===== config.mk =====
export PLATFORM = asap7
export DESIGN_NAME = oled_serial_rx
export DESIGN_NICKNAME = d
export VERILOG_FILES = /design/src/rtl/oled_serial_rx.sv
export SDC_FILE = /design/constraint.sdc
export NUM_CORES = 1
export LEC_CHECK = 0
export BUFFER_PORTS_ARGS = -buffer_cell BUFx2_ASAP7_75t_R
export CELL_PAD_IN_SITES_DETAIL_PLACEMENT = 0
export CELL_PAD_IN_SITES_GLOBAL_PLACEMENT = 1
export CORE_UTILIZATION = 30
export CORNER = BC
export DETAILED_ROUTE_END_ITERATION = 12
export GPL_TIMING_DRIVEN = 1
export PLACE_DENSITY = 0.65
export SLEW_MARGIN = 30
export SYNTH_ARGS = -nofsm -noshare
export SYNTH_HDL_FRONTEND = slang
export SYNTH_SLANG_ARGS = --single-unit

===== constraint.sdc =====
# times in ps, capacitances in fF
create_clock -name clk -period 760 [get_ports clk]
set_input_delay 38 -clock clk [delete_from_list [all_inputs] [get_ports clk]]
set_output_delay 38 -clock clk [all_outputs]
set_load 5 [all_outputs]

===== src/rtl/oled_serial_rx.sv =====
// Receive-side decoder for the OLED 4-wire serial link: synchronises the pins, deserialises MSB-first bytes tagged with DC, and buffers them in a FIFO.
// Optional macro OLED_RX_TIMEOUT_EN discards stalled partial bytes after TIMEOUT_CYCLES idle clocks.
module oled_serial_rx #(
  parameter int unsigned SYNC_STAGES    = 2,
  parameter int unsigned FIFO_DEPTH     = 16,
  parameter int unsigned TIMEOUT_CYCLES = 1024
) (
  input  logic                          clk,
  input  logic                          rst,
  input  logic                          oled_nrst,
  input  logic                          oled_dc,
  input  logic [1:0]                    oled_d,
  output logic [8:0]                    m_tdata,
  output logic                          m_tvalid,
  input  logic                          m_tready,
  output logic [$clog2(FIFO_DEPTH):0]   fifo_level,
  output logic                          overflow,
  output logic                          frame_err,
  output logic                          rst_seen,
  input  logic                          clr
);

  localparam int unsigned AW = $clog2(FIFO_DEPTH);
  localparam int unsigned LW = AW + 1;

  localparam logic [1:0] ST_HOLD  = 2'd0;
  localparam logic [1:0] ST_IDLE  = 2'd1;
  localparam logic [1:0] ST_SHIFT = 2'd2;

  if (SYNC_STAGES < 2 || SYNC_STAGES > 4) begin : g_bad_sync
    $error("SYNC_STAGES must be 2..4");
  end
  if (FIFO_DEPTH < 4 || FIFO_DEPTH > 256 || (FIFO_DEPTH & (FIFO_DEPTH - 1)) != 0) begin : g_bad_depth
    $error("FIFO_DEPTH must be a power of two in 4..256");
  end
  if (TIMEOUT_CYCLES < 2) begin : g_bad_timeout
    $error("TIMEOUT_CYCLES must be at least 2");
  end

  // Pin synchronisers; NRST idles high so reset release cannot fake a falling edge
  logic [SYNC_STAGES-1:0] r_sync_sclk, r_sync_sdin, r_sync_dc, r_sync_nrst;
  logic w_sclk_s, w_sdin_s, w_dc_s, w_nrst_s;

  always_ff @(posedge clk or posedge rst) begin
    if (rst) begin
      r_sync_sclk <= '0;
      r_sync_sdin <= '0;
      r_sync_dc   <= '0;
      r_sync_nrst <= '1;
    end else begin
      r_sync_sclk <= {r_sync_sclk[SYNC_STAGES-2:0], oled_d[0]};
      r_sync_sdin <= {r_sync_sdin[SYNC_STAGES-2:0], oled_d[1]};
      r_sync_dc   <= {r_sync_dc[SYNC_STAGES-2:0], oled_dc};
      r_sync_nrst <= {r_sync_nrst[SYNC_STAGES-2:0], oled_nrst};
    end
  end

  assign w_sclk_s = r_sync_sclk[SYNC_STAGES-1];
  assign w_sdin_s = r_sync_sdin[SYNC_STAGES-1];
  assign w_dc_s   = r_sync_dc[SYNC_STAGES-1];
  assign w_nrst_s = r_sync_nrst[SYNC_STAGES-1];

  // Edge detection; SDIN/DC are captured alongside the rise pulse so they align
  logic r_sclk_d, r_sclk_rise, r_sdin_q, r_dc_q, r_nrst_d, r_rst_seen;

  always_ff @(posedge clk or posedge rst) begin
    if (rst) begin
      r_sclk_d    <= 1'b0;
      r_sclk_rise <= 1'b0;
      r_sdin_q    <= 1'b0;
      r_dc_q      <= 1'b0;
      r_nrst_d    <= 1'b1;
      r_rst_seen  <= 1'b0;
    end else begin
      r_sclk_d    <= w_sclk_s;
      r_sclk_rise <= w_sclk_s & ~r_sclk_d;
      r_sdin_q    <= w_sdin_s;
      r_dc_q      <= w_dc_s;
      r_nrst_d    <= w_nrst_s;
      r_rst_seen  <= r_nrst_d & ~w_nrst_s;
    end
  end

  logic [1:0] r_state, w_state_n;
  logic [7:0] r_sr, w_sr_n;
  logic [2:0] r_bit_cnt, w_bit_cnt_n;
  logic       r_push, w_push_n;
  logic [8:0] r_push_data, w_push_data_n;
  logic       w_frame_set;
`ifdef OLED_RX_TIMEOUT_EN
  localparam int unsigned TW = $clog2(TIMEOUT_CYCLES + 1);
  logic [TW-1:0] r_to_cnt, w_to_cnt_n;
`endif

  always_ff @(posedge clk or posedge rst) begin
    if (rst) begin
      r_state     <= ST_IDLE;
      r_sr        <= '0;
      r_bit_cnt   <= '0;
      r_push      <= 1'b0;
      r_push_data <= '0;
`ifdef OLED_RX_TIMEOUT_EN
      r_to_cnt    <= '0;
`endif
    end else begin
      r_state     <= w_state_n;
      r_sr        <= w_sr_n;
      r_bit_cnt   <= w_bit_cnt_n;
      r_push      <= w_push_n;
      r_push_data <= w_push_data_n;
`ifdef OLED_RX_TIMEOUT_EN
      r_to_cnt    <= w_to_cnt_n;
`endif
    end
  end

  // Next-state: NRST low overrides everything and silently drops any partial byte
  always_comb begin
    w_state_n     = r_state;
    w_sr_n        = r_sr;
    w_bit_cnt_n   = r_bit_cnt;
    w_push_n      = 1'b0;
    w_push_data_n = r_push_data;
    w_frame_set   = 1'b0;
`ifdef OLED_RX_TIMEOUT_EN
    w_to_cnt_n    = '0;
`endif
    if (!w_nrst_s) begin
      w_state_n   = ST_HOLD;
      w_sr_n      = '0;
      w_bit_cnt_n = '0;
    end else begin
      case (r_state)
        ST_HOLD: w_state_n = ST_IDLE;
        ST_IDLE, ST_SHIFT: begin
          if (r_sclk_rise) begin
            w_sr_n = {r_sr[6:0], r_sdin_q};
            if (r_bit_cnt == 3'd7) begin
              w_push_n      = 1'b1;
              w_push_data_n = {r_dc_q, r_sr[6:0], r_sdin_q};
              w_sr_n        = '0;
              w_bit_cnt_n   = '0;
              w_state_n     = ST_IDLE;
            end else begin
              w_bit_cnt_n = r_bit_cnt + 3'd1;
              w_state_n   = ST_SHIFT;
            end
          end
`ifdef OLED_RX_TIMEOUT_EN
          else if (r_state == ST_SHIFT) begin
            if (r_to_cnt == TW'(TIMEOUT_CYCLES - 1)) begin
              w_sr_n      = '0;
              w_bit_cnt_n = '0;
              w_state_n   = ST_IDLE;
              w_frame_set = 1'b1;
            end else begin
              w_to_cnt_n = r_to_cnt + TW'(1);
            end
          end
`endif
        end
        default: begin
          w_state_n   = ST_IDLE;
          w_sr_n      = '0;
          w_bit_cnt_n = '0;
        end
      endcase
    end
  end

  // Output FIFO; a push while full is only accepted if a pop frees the slot
  logic [8:0]    r_mem [FIFO_DEPTH];
  logic [AW-1:0] r_wr_ptr, r_rd_ptr;
  logic [LW-1:0] r_count, w_count_n;
  logic          r_tvalid, r_overflow, r_frame_err;
  logic          w_pop, w_full, w_wr_en, w_ovf_set;

  assign w_pop     = r_tvalid & m_tready;
  assign w_full    = (r_count == LW'(FIFO_DEPTH));
  assign w_wr_en   = r_push & (~w_full | w_pop);
  assign w_ovf_set = r_push & w_full & ~w_pop;
  assign w_count_n = r_count + LW'(w_wr_en) - LW'(w_pop);

  always_ff @(posedge clk) begin
    if (w_wr_en) r_mem[r_wr_ptr] <= r_push_data;
  end

  always_ff @(posedge clk or posedge rst) begin
    if (rst) begin
      r_wr_ptr    <= '0;
      r_rd_ptr    <= '0;
      r_count     <= '0;
      r_tvalid    <= 1'b0;
      r_overflow  <= 1'b0;
      r_frame_err <= 1'b0;
    end else begin
      if (w_wr_en) r_wr_ptr <= r_wr_ptr + AW'(1);
      if (w_pop)   r_rd_ptr <= r_rd_ptr + AW'(1);
      r_count     <= w_count_n;
      r_tvalid    <= (w_count_n != '0);
      r_overflow  <= w_ovf_set | (r_overflow & ~clr);
      r_frame_err <= w_frame_set | (r_frame_err & ~clr);
    end
  end

  assign m_tdata    = r_tvalid ? r_mem[r_rd_ptr] : 9'd0;
  assign m_tvalid   = r_tvalid;
  assign fifo_level = r_count;
  assign overflow   = r_overflow;
  assign frame_err  = r_frame_err;
  assign rst_seen   = r_rst_seen;

endmodule

# After elaboration in Yosys (flattened, before gate mapping)
# Memory sizes are Yosys's and may differ from the RTL's.
# Index checks and enable logic that the tools add are counted.
dict set report totals {
  regBits 52
  ramBits 144
  inputBits 8
  mem_count 1
}
# memory depth width rd rd_ports_with_merged_regs wr line_no
set memory_table {}
lappend memory_table {r_mem 16 9 1 0 1 172} ;# logic [8:0] r_mem [FIFO_DEPTH];
dict set report classes {
  bitwise 15
  muxes 19
  n_eq_ne 6
  reduce_logical 5
  addsub 5
}
# op n
set op_table {}
lappend op_table {{two-way mux 7 bit} 3}
lappend op_table {{one-hot mux 7 bit (2 select lines)} 1}
lappend op_table {{two-way mux 3 bit} 3}
lappend op_table {{two-way mux 9 bit} 1}
lappend op_table {{adder 4 x 1 -> 4 bit, second input constant} 2}
lappend op_table {{AND 1 bit} 8}
lappend op_table {{two-way mux 2 bit} 4}
lappend op_table {{two-way mux 1 bit} 6}
lappend op_table {{one-hot mux 3 bit (2 select lines)} 1}
lappend op_table {{adder 5 x 1 -> 5 bit} 1}
lappend op_table {{== test 5 bit, second input constant} 1}
lappend op_table {{inverter 1 bit} 5}
lappend op_table {{nonzero test 5 bit} 1}
lappend op_table {{subtractor 5 x 1 -> 5 bit} 1}
lappend op_table {{AND reduction 4 bit} 1}
lappend op_table {{adder 3 x 1 -> 3 bit, second input constant} 1}
lappend op_table {{== test 3 bit, second input constant} 1}
lappend op_table {{inequality test 3 bit, second input constant} 1}
lappend op_table {{== test 2 x 1 -> 1 bit, second input constant} 1}
lappend op_table {{== test 2 bit, second input constant} 1}
lappend op_table {{logical NOT 2 bit} 1}
lappend op_table {{inequality test 2 bit, second input constant} 1}
lappend op_table {{OR 1 bit} 2}
lappend op_table {{AND reduction 2 bit} 1}
lappend op_table {{OR reduction 2 bit} 1}

# Longest topological paths before layout
# Gate-level depths: netlist of run 1.
dict set report logic_depth {
  word_depth 7
  mapped_depth 10
  mapped_depth_nobuf 9
}

# Worst setup path after synthesis of run 1
# Ideal clock, no wire load.
dict set report synth_path {
  path_kind {reg-to-reg}
  start {reg r_tvalid, in the netlist m_tvalid}
  end {reg r_tvalid, in the netlist m_tvalid}
  setup_slack_ps 497.5
  t_arrival_ps 256.0
  synth_period_minus_slack_ps 262.5
  setup_ps 6.5
  stages_incl_launch_ff 11
  cell_sequence {DFFASRHQNx1 -> INVx4 -> NAND2x1 -> OR2x2 -> BUFx2 -> AOI21x1 -> FAx1 -> OR4x1 -> OA21x2 -> XNOR2x2 -> OR5x2}
}
dict set report synth_via {
  elab_chain_len 6
}
# element line_no
set synth_rtl {}
lappend synth_rtl {{start: declaration} 175} ;# logic r_tvalid, r_overflow, r_frame_err;
lappend synth_rtl {{start signal: assignment} 200} ;# r_tvalid <= (w_count_n != '0);
lappend synth_rtl {{AND 1 bit *} 178} ;# assign w_pop = r_tvalid & m_tready;
lappend synth_rtl {{OR 1 bit} 180} ;# assign w_wr_en = r_push & (~w_full | w_pop);
lappend synth_rtl {{AND 1 bit} 180}
lappend synth_rtl {{adder 5 x 1 -> 5 bit} 182} ;# assign w_count_n = r_count + LW'(w_wr_en) - LW'(w_pop);
lappend synth_rtl {{subtractor 5 x 1 -> 5 bit *} 182}
lappend synth_rtl {{named net w_count_n[4]} 174} ;# logic [LW-1:0] r_count, w_count_n;
lappend synth_rtl {{nonzero test 5 bit *} 200}
# Mark *: on every way through the listed nets, which the timed path passes. The rest lies on a longest branch.
# A chain may end at the register's enable or synchronous reset.

# Worst setup path in the final report of run 1
dict set report layout_path {
  start {reg r_rd_ptr[0]}
  end {out m_tdata[7]}
}
dict set report layout_via {
  elab_chain_len 2
}
# element line_no
set layout_rtl {}
lappend layout_rtl {{start: declaration} 173} ;# logic [AW-1:0] r_wr_ptr, r_rd_ptr;
lappend layout_rtl {{start signal: assignment} 198} ;# if (w_pop) r_rd_ptr <= r_rd_ptr + AW'(1);
lappend layout_rtl {{memory read (16 x 9 bit)} n/a}
lappend layout_rtl {{two-way mux 9 bit} 206} ;# assign m_tdata = r_tvalid ? r_mem[r_rd_ptr] : 9'd0;
lappend layout_rtl {{end: declaration} 13} ;# output logic [8:0] m_tdata,
# No other way between the ends.

==> results of run 1 <==
==> power by group through the flow <==
stage	Sequential [mW]	Combinational, mW	Clock (mW)
finish	0.396	0.266	0.351
global route	0.397	0.278	0.366
CTS	0.397	0.256	0.355
detailed placement	0.409	0.254	0
global placement	0.409	0.255	0
floorplan	0.407	0.220	0
==> synthesized netlist by cell type (9+ instances only) <==
cell                       n  area, um2
OAI21x1_ASAP7_75t_R       11       1.28
DFFASRHQNx1_ASAP7_75t_R   52       19.7
DFFHQNx1_ASAP7_75t_R     144       42.0
OAI22x1_ASAP7_75t_R        9       1.31
INVx1_ASAP7_75t_R         25       1.09
OR2x2_ASAP7_75t_R         12       1.05
OA21x2_ASAP7_75t_R        14       1.43
AND2x2_ASAP7_75t_R       223       19.5
AO221x1_ASAP7_75t_R       12       1.75
AO22x1_ASAP7_75t_R        11       1.44
XNOR2x2_ASAP7_75t_R       13       2.08
AO21x1_ASAP7_75t_R        82       7.17
OA211x2_ASAP7_75t_R       18       2.10
OR3x1_ASAP7_75t_R         28       2.45
NAND2x1_ASAP7_75t_R        9      0.787
BUFx2_ASAP7_75t_R         65       4.74
AOI21x1_ASAP7_75t_R      156       18.2
==> layout make-up <==
type                            count  area (um2)
Clock buffer                       24        5.13
Clock inverter                      7       0.904
Fill cell                        1973         293
Inverter                           30        1.47
Multi-Input combinational cell    630        64.3
Sequential cell                   196        61.7
Tap cell                          154        4.49
Tie cell                           52        2.27
Timing Repair Buffer               44        3.65
==> registers in the layout, indices dropped and copies added (netlist names), 2 cells and up <==
signal / flops
fifo_level: 5
r_bit_cnt: 3
r_mem: 144
r_push_data: 9
r_rd_ptr: 4
r_sr: 7
r_state: 2
r_sync_dc: 2
r_sync_nrst: 2
r_sync_sclk: 2
r_sync_sdin: 2
r_wr_ptr: 4
==> worst paths after layout <==
path                       depth (start not counted)      startpoint  slack [ps]             to
setup / recovery                                   7     r_rd_ptr[0]         401     m_tdata[7]
hold / removal                                     3             rst          -4  fifo_level[3]
setup reg to reg                                   8          r_push         487       m_tvalid
hold reg to reg                                    1  r_sync_sdin[1]          27       r_sdin_q
max in group asynchronous                          3             rst         681     r_state[0]
min in group clk                                   4             clr           3       overflow
==> layer usage <==
| metal | share of wire (%) | GRT usage, % | vias up |
|---|---|---|---|
| M2 | 47 | 17.3 | 4784 |
| M7 | 0 | 0 | - |
| M5 | 0.83 | 0.847 | 0 |
| M4 | 5.9 | 1.96 | 34 |
| M6 | 0 | 0 | 0 |
| M3 | 47 | 12.8 | 301 |
| M1 | - | - | 3172 |
==> what timing repair did <==
item / 4_1_cts / 5_1_grt
resized for setup: 0 / 0
endpoints found under the hold margin: 6 / 0
hold buffers: 15 / 0
==> cells in the final DEF (no fill, tap or decap), types with 2 or more instances in the layout <==
master                   Yosys  layout
OA211x2_ASAP7_75t_R         18      18
INVx6_ASAP7_75t_R            0       2
DFFHQNx1_ASAP7_75t_R       144     144
AND2x2_ASAP7_75t_R         223     223
XNOR2x2_ASAP7_75t_R         13      13
BUFx3_ASAP7_75t_R            4       2
INVx3_ASAP7_75t_R            1       4
AO222x2_ASAP7_75t_R          6       6
DFFASRHQNx1_ASAP7_75t_R     52      52
AO22x1_ASAP7_75t_R          11      11
AO221x1_ASAP7_75t_R         12      12
OA21x2_ASAP7_75t_R          14      14
NOR2x1_ASAP7_75t_R           8       8
OR4x1_ASAP7_75t_R            3       3
BUFx12_ASAP7_75t_R           0       4
INVx1_ASAP7_75t_R           25      24
AOI21x1_ASAP7_75t_R        156     156
OR2x2_ASAP7_75t_R           12      12
OAI21x1_ASAP7_75t_R         11      11
BUFx24_ASAP7_75t_R           0       2
TIEHIx1_ASAP7_75t_R          1      52
AND3x1_ASAP7_75t_R           8       8
BUFx10_ASAP7_75t_R           0      16
INVx2_ASAP7_75t_R            2       3
BUFx2_ASAP7_75t_R           65      41
OR3x1_ASAP7_75t_R           28      28
NAND2x1_ASAP7_75t_R          9       9
INVx4_ASAP7_75t_R            2       2
NOR2x2_ASAP7_75t_R           2       2
OAI22x1_ASAP7_75t_R          9       9
AO21x1_ASAP7_75t_R          82      82
==> cells by family (layout without fill, tap and decap cells) <==
group | count (synthesis) | in the layout | synth area share, %
AND/OR/NAND/NOR | 295 | 295 | 19.6
other | 1 | 52 | 0.0329
flip-flops | 196 | 196 | 46.4
buffers and inverters | 101 | 105 | 5.15
XOR/XNOR | 13 | 13 | 1.57
AO/OA/AOI/OAI | 321 | 321 | 27.1
adder cells (fa/ha/maj) | 1 | 1 | 0.154
==> tightest hold or removal path, cell delays in order <==
cell and delay (ps):
BUFx2_ASAP7_75t_R 10, INVx1_ASAP7_75t_R 5, BUFx3_ASAP7_75t_R 34
==> reports/metrics.csv, run 1 <==
metric;value;unit
violated checks;negative hold slack;
worst-path maximum fanout;73;
combinational group share of total power;26.3;%
syn_area_per_cell;0.143;um2
maximum clock path buffer count;2;
Required @ worst endpoint;722;ps
Final Worst Setup Slack;401;ps
number of buffer cells added on primary ports;25;
Num Clock Sinks;196;
cell at the slowest stage of the critical path;BUFx3_ASAP7_75t_R;
placeable core region;437;um2
number of core rows;77;
maximum number of pins on one net before global-route repair;75;
number of antenna repair diodes;0;
Sw Pwr;344;uW
maximum vdd ir drop;2.90;mV
final hold slack;-4.31;ps
endpoints failing setup;0;
post-synthesis sequential area ratio;46.4;%
static leakage;97.0;nW
sum of net half-perimeters after detailed placement;1920;um
Final GP Congestion;0.549;
most instantiated flip-flop cell in the synthesis netlist;DFFHQNx1_ASAP7_75t_R;
post-synth cell types;33;
wire length on M2;1350;um
Post-Synthesis Cells;928;
drt drc;0;
yosys warns;1;
number of routed nets with antenna violations;0;
WL M3;1350;um
total routed wirelength;2910;um
endpoint kind of the worst setup timing path;output port;
routed vias/inst;7.29;
post-layout util;33.0;%
final-report hold violation count;1;
post-synthesis register bit count;196;
first-pass GRT wire length;4410;um
initial DRC count;137;
outcome;finished, violations left;
final number of max-transition violations;0;
Chip Height;23.0;um
via total after detailed routing;8291;
Worst setup SP type;flop;
layout net count;980;
worst slew margin relative to its limit;50.3;%
total standard cell area after synthesis;133;um2
CTS tree;built;
Tot GR Track Use;6.74;%
cells traversed along the worst timing path;BUFx3, AND2x2, AO21x1, AO22x1, AO221x1, OAI22x1, BUFx2;
Die X-Extent;23.0;um
share of layout cells above drive strength 1;37.9;%
level count of the clock H-tree;4;
relative area change from synthesis to final layout;8.31;%
setup repair after global routing missed its margin;no;
Setup TNS;0;ps
Internal Pwr Total;669;uW
1st-pass router iterations;4;
share of async-settable or async-resettable flops after synthesis;26.5;%
stage delay of the slowest cell on the critical path;47;ps
full die area;531;um2
total power divided by cell area;7040;nW/um2
clock latency reported for the late side of the worst-skew pair;66;ps
final instance count without filler cells;1137;
data arrival at the endpoint of the critical path;321;ps
average detailed-routed wire length per instance;2.55;um
total congestion overflow;0;
number of buffers inserted to repair setup after CTS;0;
starting density of the core;30.4;%
cell family contributing the most delay on the critical path;compound AO/OA/AOI/OAI gates;
root buffer cell;BUFx4_ASAP7_75t_R;
Clk network pwr share;34.6;%
sequential fraction of design power;39.1;%
classification of the worst-slack hold path;primary input to async pin;
worst setup skew after layout;4.95;ps
category of the critical setup timing path;flop to output port;
Worst Tran Pin Value;159;ps
Switching Fraction;34.0;%
total instance count after detailed placement;1089;
Clk pin slew, worst setup/hold paths;15;ps
critical path buffer and inverter count;2;
max_cap viols;0;
Total Power;1.01;mW
Post-Place Cell Area;136;um2
Non-Filler Cell Area, Final;144;um2
post-placement worst setup slack;474;ps
number of buffers created by CTS;17;
final worst-path cycle share;47.3;%
M4 WL;171;um
number of global-route vias before repair;7395;
minimum clock period;359;ps
I/O pin count;26;
FMAX;2780;MHz
Note: power is estimated with default switching activity, not from simulation.
==> inputs of run 2 (changes only) <==
--- a/config.mk
+++ b/config.mk
@@ -12,7 +12,7 @@
 export CORNER = BC
 export DETAILED_ROUTE_END_ITERATION = 12
 export GPL_TIMING_DRIVEN = 1
-export PLACE_DENSITY = 0.65
+export PLACE_DENSITY = 0.67
 export SLEW_MARGIN = 30
 export SYNTH_ARGS = -nofsm -noshare
 export SYNTH_HDL_FRONTEND = slang
==> constraint.sdc (replaced) <==
# times in ps, capacitances in fF
create_clock -name clk -period 330 [get_ports clk]
set_input_delay 16.5 -clock clk [delete_from_list [all_inputs] [get_ports clk]]
set_output_delay 16.5 -clock clk [all_outputs]
set_load 5 [all_outputs]
==> run 2 against run 1 <==
  * The run still ends with negative hold slack unresolved
  * Die area did not move
  * Critical endpoint unchanged
  * Final cell count rose by 1.8%
  * Cell area rose by 1.4%
  * Setup slack got worse by 380 ps
  * Clock power rose to 2.6 times the previous value
  * Register-to-register slack got worse by 410 ps
  * Largest cell class unchanged
  * Sequential share of layout area fell by 0.60 points
  * First-iteration DRC count fell by 11%
==> reports/metrics.csv, run 2 (synthesized netlist as in run 1, its figures left out) <==
metric;value;unit
endpoint kind of the worst setup timing path;output port;
most common library cell in the layout ignoring fill and taps;AND2x2_ASAP7_75t_R;
relative area change from synthesis to final layout;9.85;%
drt drc;0;
stage delay of the slowest cell on the critical path;49;ps
count of instances resized after the clock tree is built;0;
violated checks;negative hold slack;
routed vias/inst;7.29;
total routed wirelength;2930;um
Post-Place Cell Area;137;um2
post-placement worst setup slack;76.0;ps
category of the critical setup timing path;flop to output port;
1st-pass router iterations;4;
layout net count;999;
CTS tree;built;
sum of net half-perimeters after detailed placement;1950;um
Final Worst Setup Slack;16.9;ps
I/O pin count;26;
maximum vdd ir drop;5.55;mV
Register Area;61.7;um2
final number of max-transition violations;0;
average detailed-routed wire length per instance;2.53;um
classification of the worst-slack hold path;primary input to async pin;
share of layout cells above drive strength 1;39.2;%
max reg flops;144;
Worst setup SP type;flop;
number of buffer cells added on primary ports;25;
root buffer cell;BUFx4_ASAP7_75t_R;
count of fill cells added during filler insertion;1973;
worst setup skew after layout;4.61;ps
first-pass GRT wire length;4430;um
number of global-route vias before repair;7624;
area of the multi-input gates;64.3;um2
FMAX;3190;MHz
Non-Filler Cell Area, Final;146;um2
WL M3;1400;um
final-report hold violation count;1;
top register by number of flip-flops;r_mem;
Num Clock Sinks;196;
cells traversed along the worst timing path;BUFx6f, AND2x2, AO21x1, AO22x1, AO221x1, OAI22x1, BUFx2;
Worst Tran Pin Value;129;ps
max_cap viols;0;
final hold slack;-0.0326;ps
full die area;531;um2
minimum clock period;313;ps
number of antenna repair diodes;0;
Required @ worst endpoint;314;ps
Final GP Congestion;0.557;
number of buffers inserted to repair setup after CTS;0;
total congestion overflow;0;
number of routed nets with antenna violations;0;
Chip Height;23.0;um
via total after detailed routing;8439;
Die X-Extent;23.0;um
starting density of the core;30.4;%
placeable core region;437;um2
level count of the clock H-tree;4;
maximum clock path buffer count;2;
data arrival at the endpoint of the critical path;297;ps
number of core rows;77;
wire length on M2;1310;um
clock latency reported for the late side of the worst-skew pair;65;ps
worst-path maximum fanout;73;
initial DRC count;122;
final worst-path cycle share;94.9;%
length in cells of the worst reg-to-reg path;9;
maximum number of pins on one net before global-route repair;74;
setup repair after global routing missed its margin;no;
number of buffers created by CTS;17;
total power divided by cell area;16800;nW/um2
commonest cells after routing, fill and taps aside;AND2x2_ASAP7_75t_R, AOI21x1_ASAP7_75t_R, DFFHQNx1_ASAP7_75t_R;
cell at the slowest stage of the critical path;DFFASRHQNx1_ASAP7_75t_R;
outcome;finished, violations left;
Largest regs;r_mem x144, r_push_data x9, r_sr x7;
worst slew margin relative to its limit;59.7;%
Clk pin slew, worst setup/hold paths;14;ps
M4 WL;188;um
Setup TNS;0;ps
static leakage;98.9;nW
Tot GR Track Use;6.76;%
endpoints failing setup;0;
run 2: changes by cell type in the layout (fill, tap and decap cells not counted), moves of 2 or more:
cell	change
BUFx6f_ASAP7_75t_R	+3
BUFx12_ASAP7_75t_R	-4
INVx5_ASAP7_75t_R	+2
BUFx2_ASAP7_75t_R	+14
BUFx3_ASAP7_75t_R	+4
INVx6_ASAP7_75t_R	-2
BUFx24_ASAP7_75t_R	+4
run 2: repair_timing:
| action | 4_1_cts | 5_1_grt |
|---|---|---|
| endpoints found under the hold margin | 27 | 0 |
| endpoints found under the setup margin | 0 | 0 |
| hold buffers | 29 | 0 |
run 2: worst max-delay path, delay by kind of cell, from the launching register on:
kind	cells	cell delay (ps)
AO/OA/AOI/OAI	4	75
buffers and inverters	2	55
flip-flops	1	49
AND/OR/NAND/NOR	1	32
run 2: through the flow:
stage          std cells  util (%)  power, mW
2_1_floorplan        979         -       1.44
3_3_place_gp        1096      31.4       1.56
3_5_place_dp        1096      31.4       1.56
4_1_cts             1157      33.4       2.46
5_1_grt             1157      33.4       2.51
6_report            1157      33.4       2.45
run 2: path summary, 6_finish.rpt:
| kind | end | startpoint | slack [ps] |
|---|---|---|---|
| setup / recovery | m_tdata[7] | r_rd_ptr[0] | 17 |
| hold / removal | frame_err | rst | -0.03 |
| setup reg to reg | m_tvalid | m_tvalid | 75 |
| hold reg to reg | r_sync_sclk[1] | r_sync_sclk[0] | 29 |
| max in group asynchronous | r_sr[4] | rst | 256 |
| min in group clk | fifo_level[1] | m_tready | 8 |
run 2: power breakdown:
part / switching (mW) / total (mW) / internal [mW]
Combinational: 0.409 / 0.625 / 0.216
Clock: 0.355 / 0.913 / 0.557
Sequential: 0.0425 / 0.914 / 0.871
run 2: metal layers:
layer  GRT usage [%]  part of all wire (%)  vias to the layer above
M1                 -                     -                     3211
M2              17.0                    45                     4874
M3              13.1                    48                      326
M4              1.90                   6.4                       25
M5             0.983                  0.85                        3
M6                 0                  0.10                        0
M7                 0                     0                        -
run 2: cell type report:
cell class	count	share of cell area, %
clock buffer	25	4.27
clock inverter	7	0.410
inverter	30	1.01
multi-input combinational	630	44.0
sequential	196	42.3
tap	154	3.08
tie	52	1.56
timing repair buffer	63	3.36
==> inputs of run 3 (changes only) <==
--- a/config.mk
+++ b/config.mk
@@ -6,13 +6,13 @@
 export NUM_CORES = 1
 export LEC_CHECK = 0
 export BUFFER_PORTS_ARGS = -buffer_cell BUFx2_ASAP7_75t_R
-export CELL_PAD_IN_SITES_DETAIL_PLACEMENT = 0
-export CELL_PAD_IN_SITES_GLOBAL_PLACEMENT = 1
+export CELL_PAD_IN_SITES_DETAIL_PLACEMENT = 1
+export CELL_PAD_IN_SITES_GLOBAL_PLACEMENT = 2
 export CORE_UTILIZATION = 30
 export CORNER = BC
 export DETAILED_ROUTE_END_ITERATION = 12
 export GPL_TIMING_DRIVEN = 1
-export PLACE_DENSITY = 0.67
+export PLACE_DENSITY = 0.74
 export SLEW_MARGIN = 30
 export SYNTH_ARGS = -nofsm -noshare
 export SYNTH_HDL_FRONTEND = slang
==> run 3 against run 2 <==
  * Die area stayed put
  * Setup slack gained 3.9 ps
  * The flow now finishes without violations
  * Hold slack better by 5.9 ps
  * Largest power group unchanged
  * Utilization shrank 0.20 points
  * Via count is 1.2% lower
  * Sequential cell count unchanged
==> reports/metrics.csv, run 3 (synthesized netlist as in run 1, its figures left out) <==
metric;value;unit
first-pass GRT wire length;4530;um
worst slew margin relative to its limit;54.9;%
Final GP Congestion;0.563;
Register Area;61.7;um2
area of the multi-input gates;64.3;um2
count of fill cells added during filler insertion;2314;
Largest regs;r_mem x144, r_push_data x9, r_sr x7;
final hold slack;5.91;ps
placeable core region;437;um2
maximum clock path buffer count;2;
clock latency reported for the late side of the worst-skew pair;66;ps
number of buffer cells added on primary ports;25;
worst setup skew after layout;4.59;ps
Clk pin slew, worst setup/hold paths;14;ps
Final Worst Setup Slack;20.8;ps
starting density of the core;30.4;%
FMAX;3230;MHz
drt drc;0;
endpoint kind of the worst setup timing path;output port;
minimum clock period;309;ps
GR Layer Usage M2;17.2;%
M3 Use GR;13.8;%
endpoints failing setup;0;
most common library cell in the layout ignoring fill and taps;AND2x2_ASAP7_75t_R;
full die area;531;um2
category of the critical setup timing path;flop to output port;
worst-path maximum fanout;38;
number of routed nets with antenna violations;0;
classification of the worst-slack hold path;primary input to async pin;
setup repair after global routing missed its margin;no;
Chip Height;23.0;um
outcome;finished, final reports clean;
Worst setup SP type;flop;
number of buffers created by CTS;17;
commonest cells after routing, fill and taps aside;AND2x2_ASAP7_75t_R, AOI21x1_ASAP7_75t_R, DFFHQNx1_ASAP7_75t_R;
Worst Tran Pin Value;144;ps
maximum vdd ir drop;5.46;mV
layout net count;997;
total congestion overflow;0;
number of hold buffers added after CTS;29;
Tot GR Track Use;6.97;%
number of global-route vias before repair;7745;
count of instances resized after the clock tree is built;0;
total power divided by cell area;16200;nW/um2
data arrival at the endpoint of the critical path;293;ps
post-placement worst setup slack;74.3;ps
Setup TNS;0;ps
1st-pass router iterations;4;
CTS tree;built;
share of layout cells above drive strength 1;39.0;%
static leakage;97.7;nW
via total after detailed routing;8340;
Required @ worst endpoint;314;ps
routed vias/inst;7.23;
sum of net half-perimeters after detailed placement;2010;um
maximum number of pins on one net before global-route repair;53;
top register by number of flip-flops;r_mem;
number of buffers inserted to repair setup after CTS;0;
final-report hold violation count;0;
I/O pin count;26;
post-layout util;33.2;%
final number of max-transition violations;0;
number of core rows;77;
Die X-Extent;23.0;um
root buffer cell;BUFx4_ASAP7_75t_R;
Most Crowded Layer GR;M2;
number of antenna repair diodes;0;
Num Clock Sinks;196;
max reg flops;144;
total routed wirelength;2990;um
level count of the clock H-tree;4;
final worst-path cycle share;93.7;%
relative area change from synthesis to final layout;9.18;%
initial DRC count;157;
average detailed-routed wire length per instance;2.59;um
global routing M4 resource utilization;1.97;%
max_cap viols;0;
[run 3: cell types whose count changed in the layout (fill, tap and decap cells not counted), sizes merged]
cell / delta
BUF: -4
CKINVDC: +1
[run 3: critical path: stages, from the launching register on]
cell and delay [ps]:
DFFASRHQNx1_ASAP7_75t_R 50, BUFx3_ASAP7_75t_R 34, AND2x2_ASAP7_75t_R 30, AO21x1_ASAP7_75t_R 15, AO22x1_ASAP7_75t_R 18, AO221x1_ASAP7_75t_R 24
OAI22x1_ASAP7_75t_R 11, BUFx2_ASAP7_75t_R 23
[run 3: report_power, final]
group	switching (mW)	leakage [nW]	internal [mW]
logic	0.404	68.6	0.209
registers	0.0428	23.5	0.871
clock network	0.350	5.64	0.470
total	0.796	97.7	1.55
[run 3: final cells by class]
class	count	area share [%]
Multi-Input combinational cell	630	44.3
Sequential cell	196	42.5
Clock buffer	23	3.63
Timing Repair Buffer	61	3.22
Tap cell	154	3.10
Tie cell	52	1.57
Inverter	30	1.01
Clock inverter	8	0.633
[run 3: layer usage]
metal / wire length, um / part of all wire, % / vias to the layer above
M1: - / - / 3206
M2: 1340 / 45 / 4810
M3: 1460 / 49 / 285
M4: 155 / 5.2 / 39
M5: 28 / 0.94 / 0
M6: 0 / 0 / 0
M7: 0 / 0 / -
[run 3: metrics by stage]
stage               cell area (um2)  total power, mW  cells
finish                          145             2.35   1154
global route                    145             2.42   1154
CTS                             145             2.37   1154
detailed placement              137             1.55   1094
global placement                137             1.55   1094
floorplan                       135             1.44    979
[run 3: final timing paths]
check,depth (start not counted),slack [ps],startpoint,end
hold reg to reg,1,29,r_sync_sdin[1],r_sdin_q
setup reg to reg,9,71,m_tvalid,m_tvalid
setup / recovery,7,21,r_rd_ptr[0],m_tdata[4]
hold / removal,5,6,rst,fifo_level[2]
max in group asynchronous,5,253,rst,r_state[0]
min in group clk,6,7,m_tready,fifo_level[1]
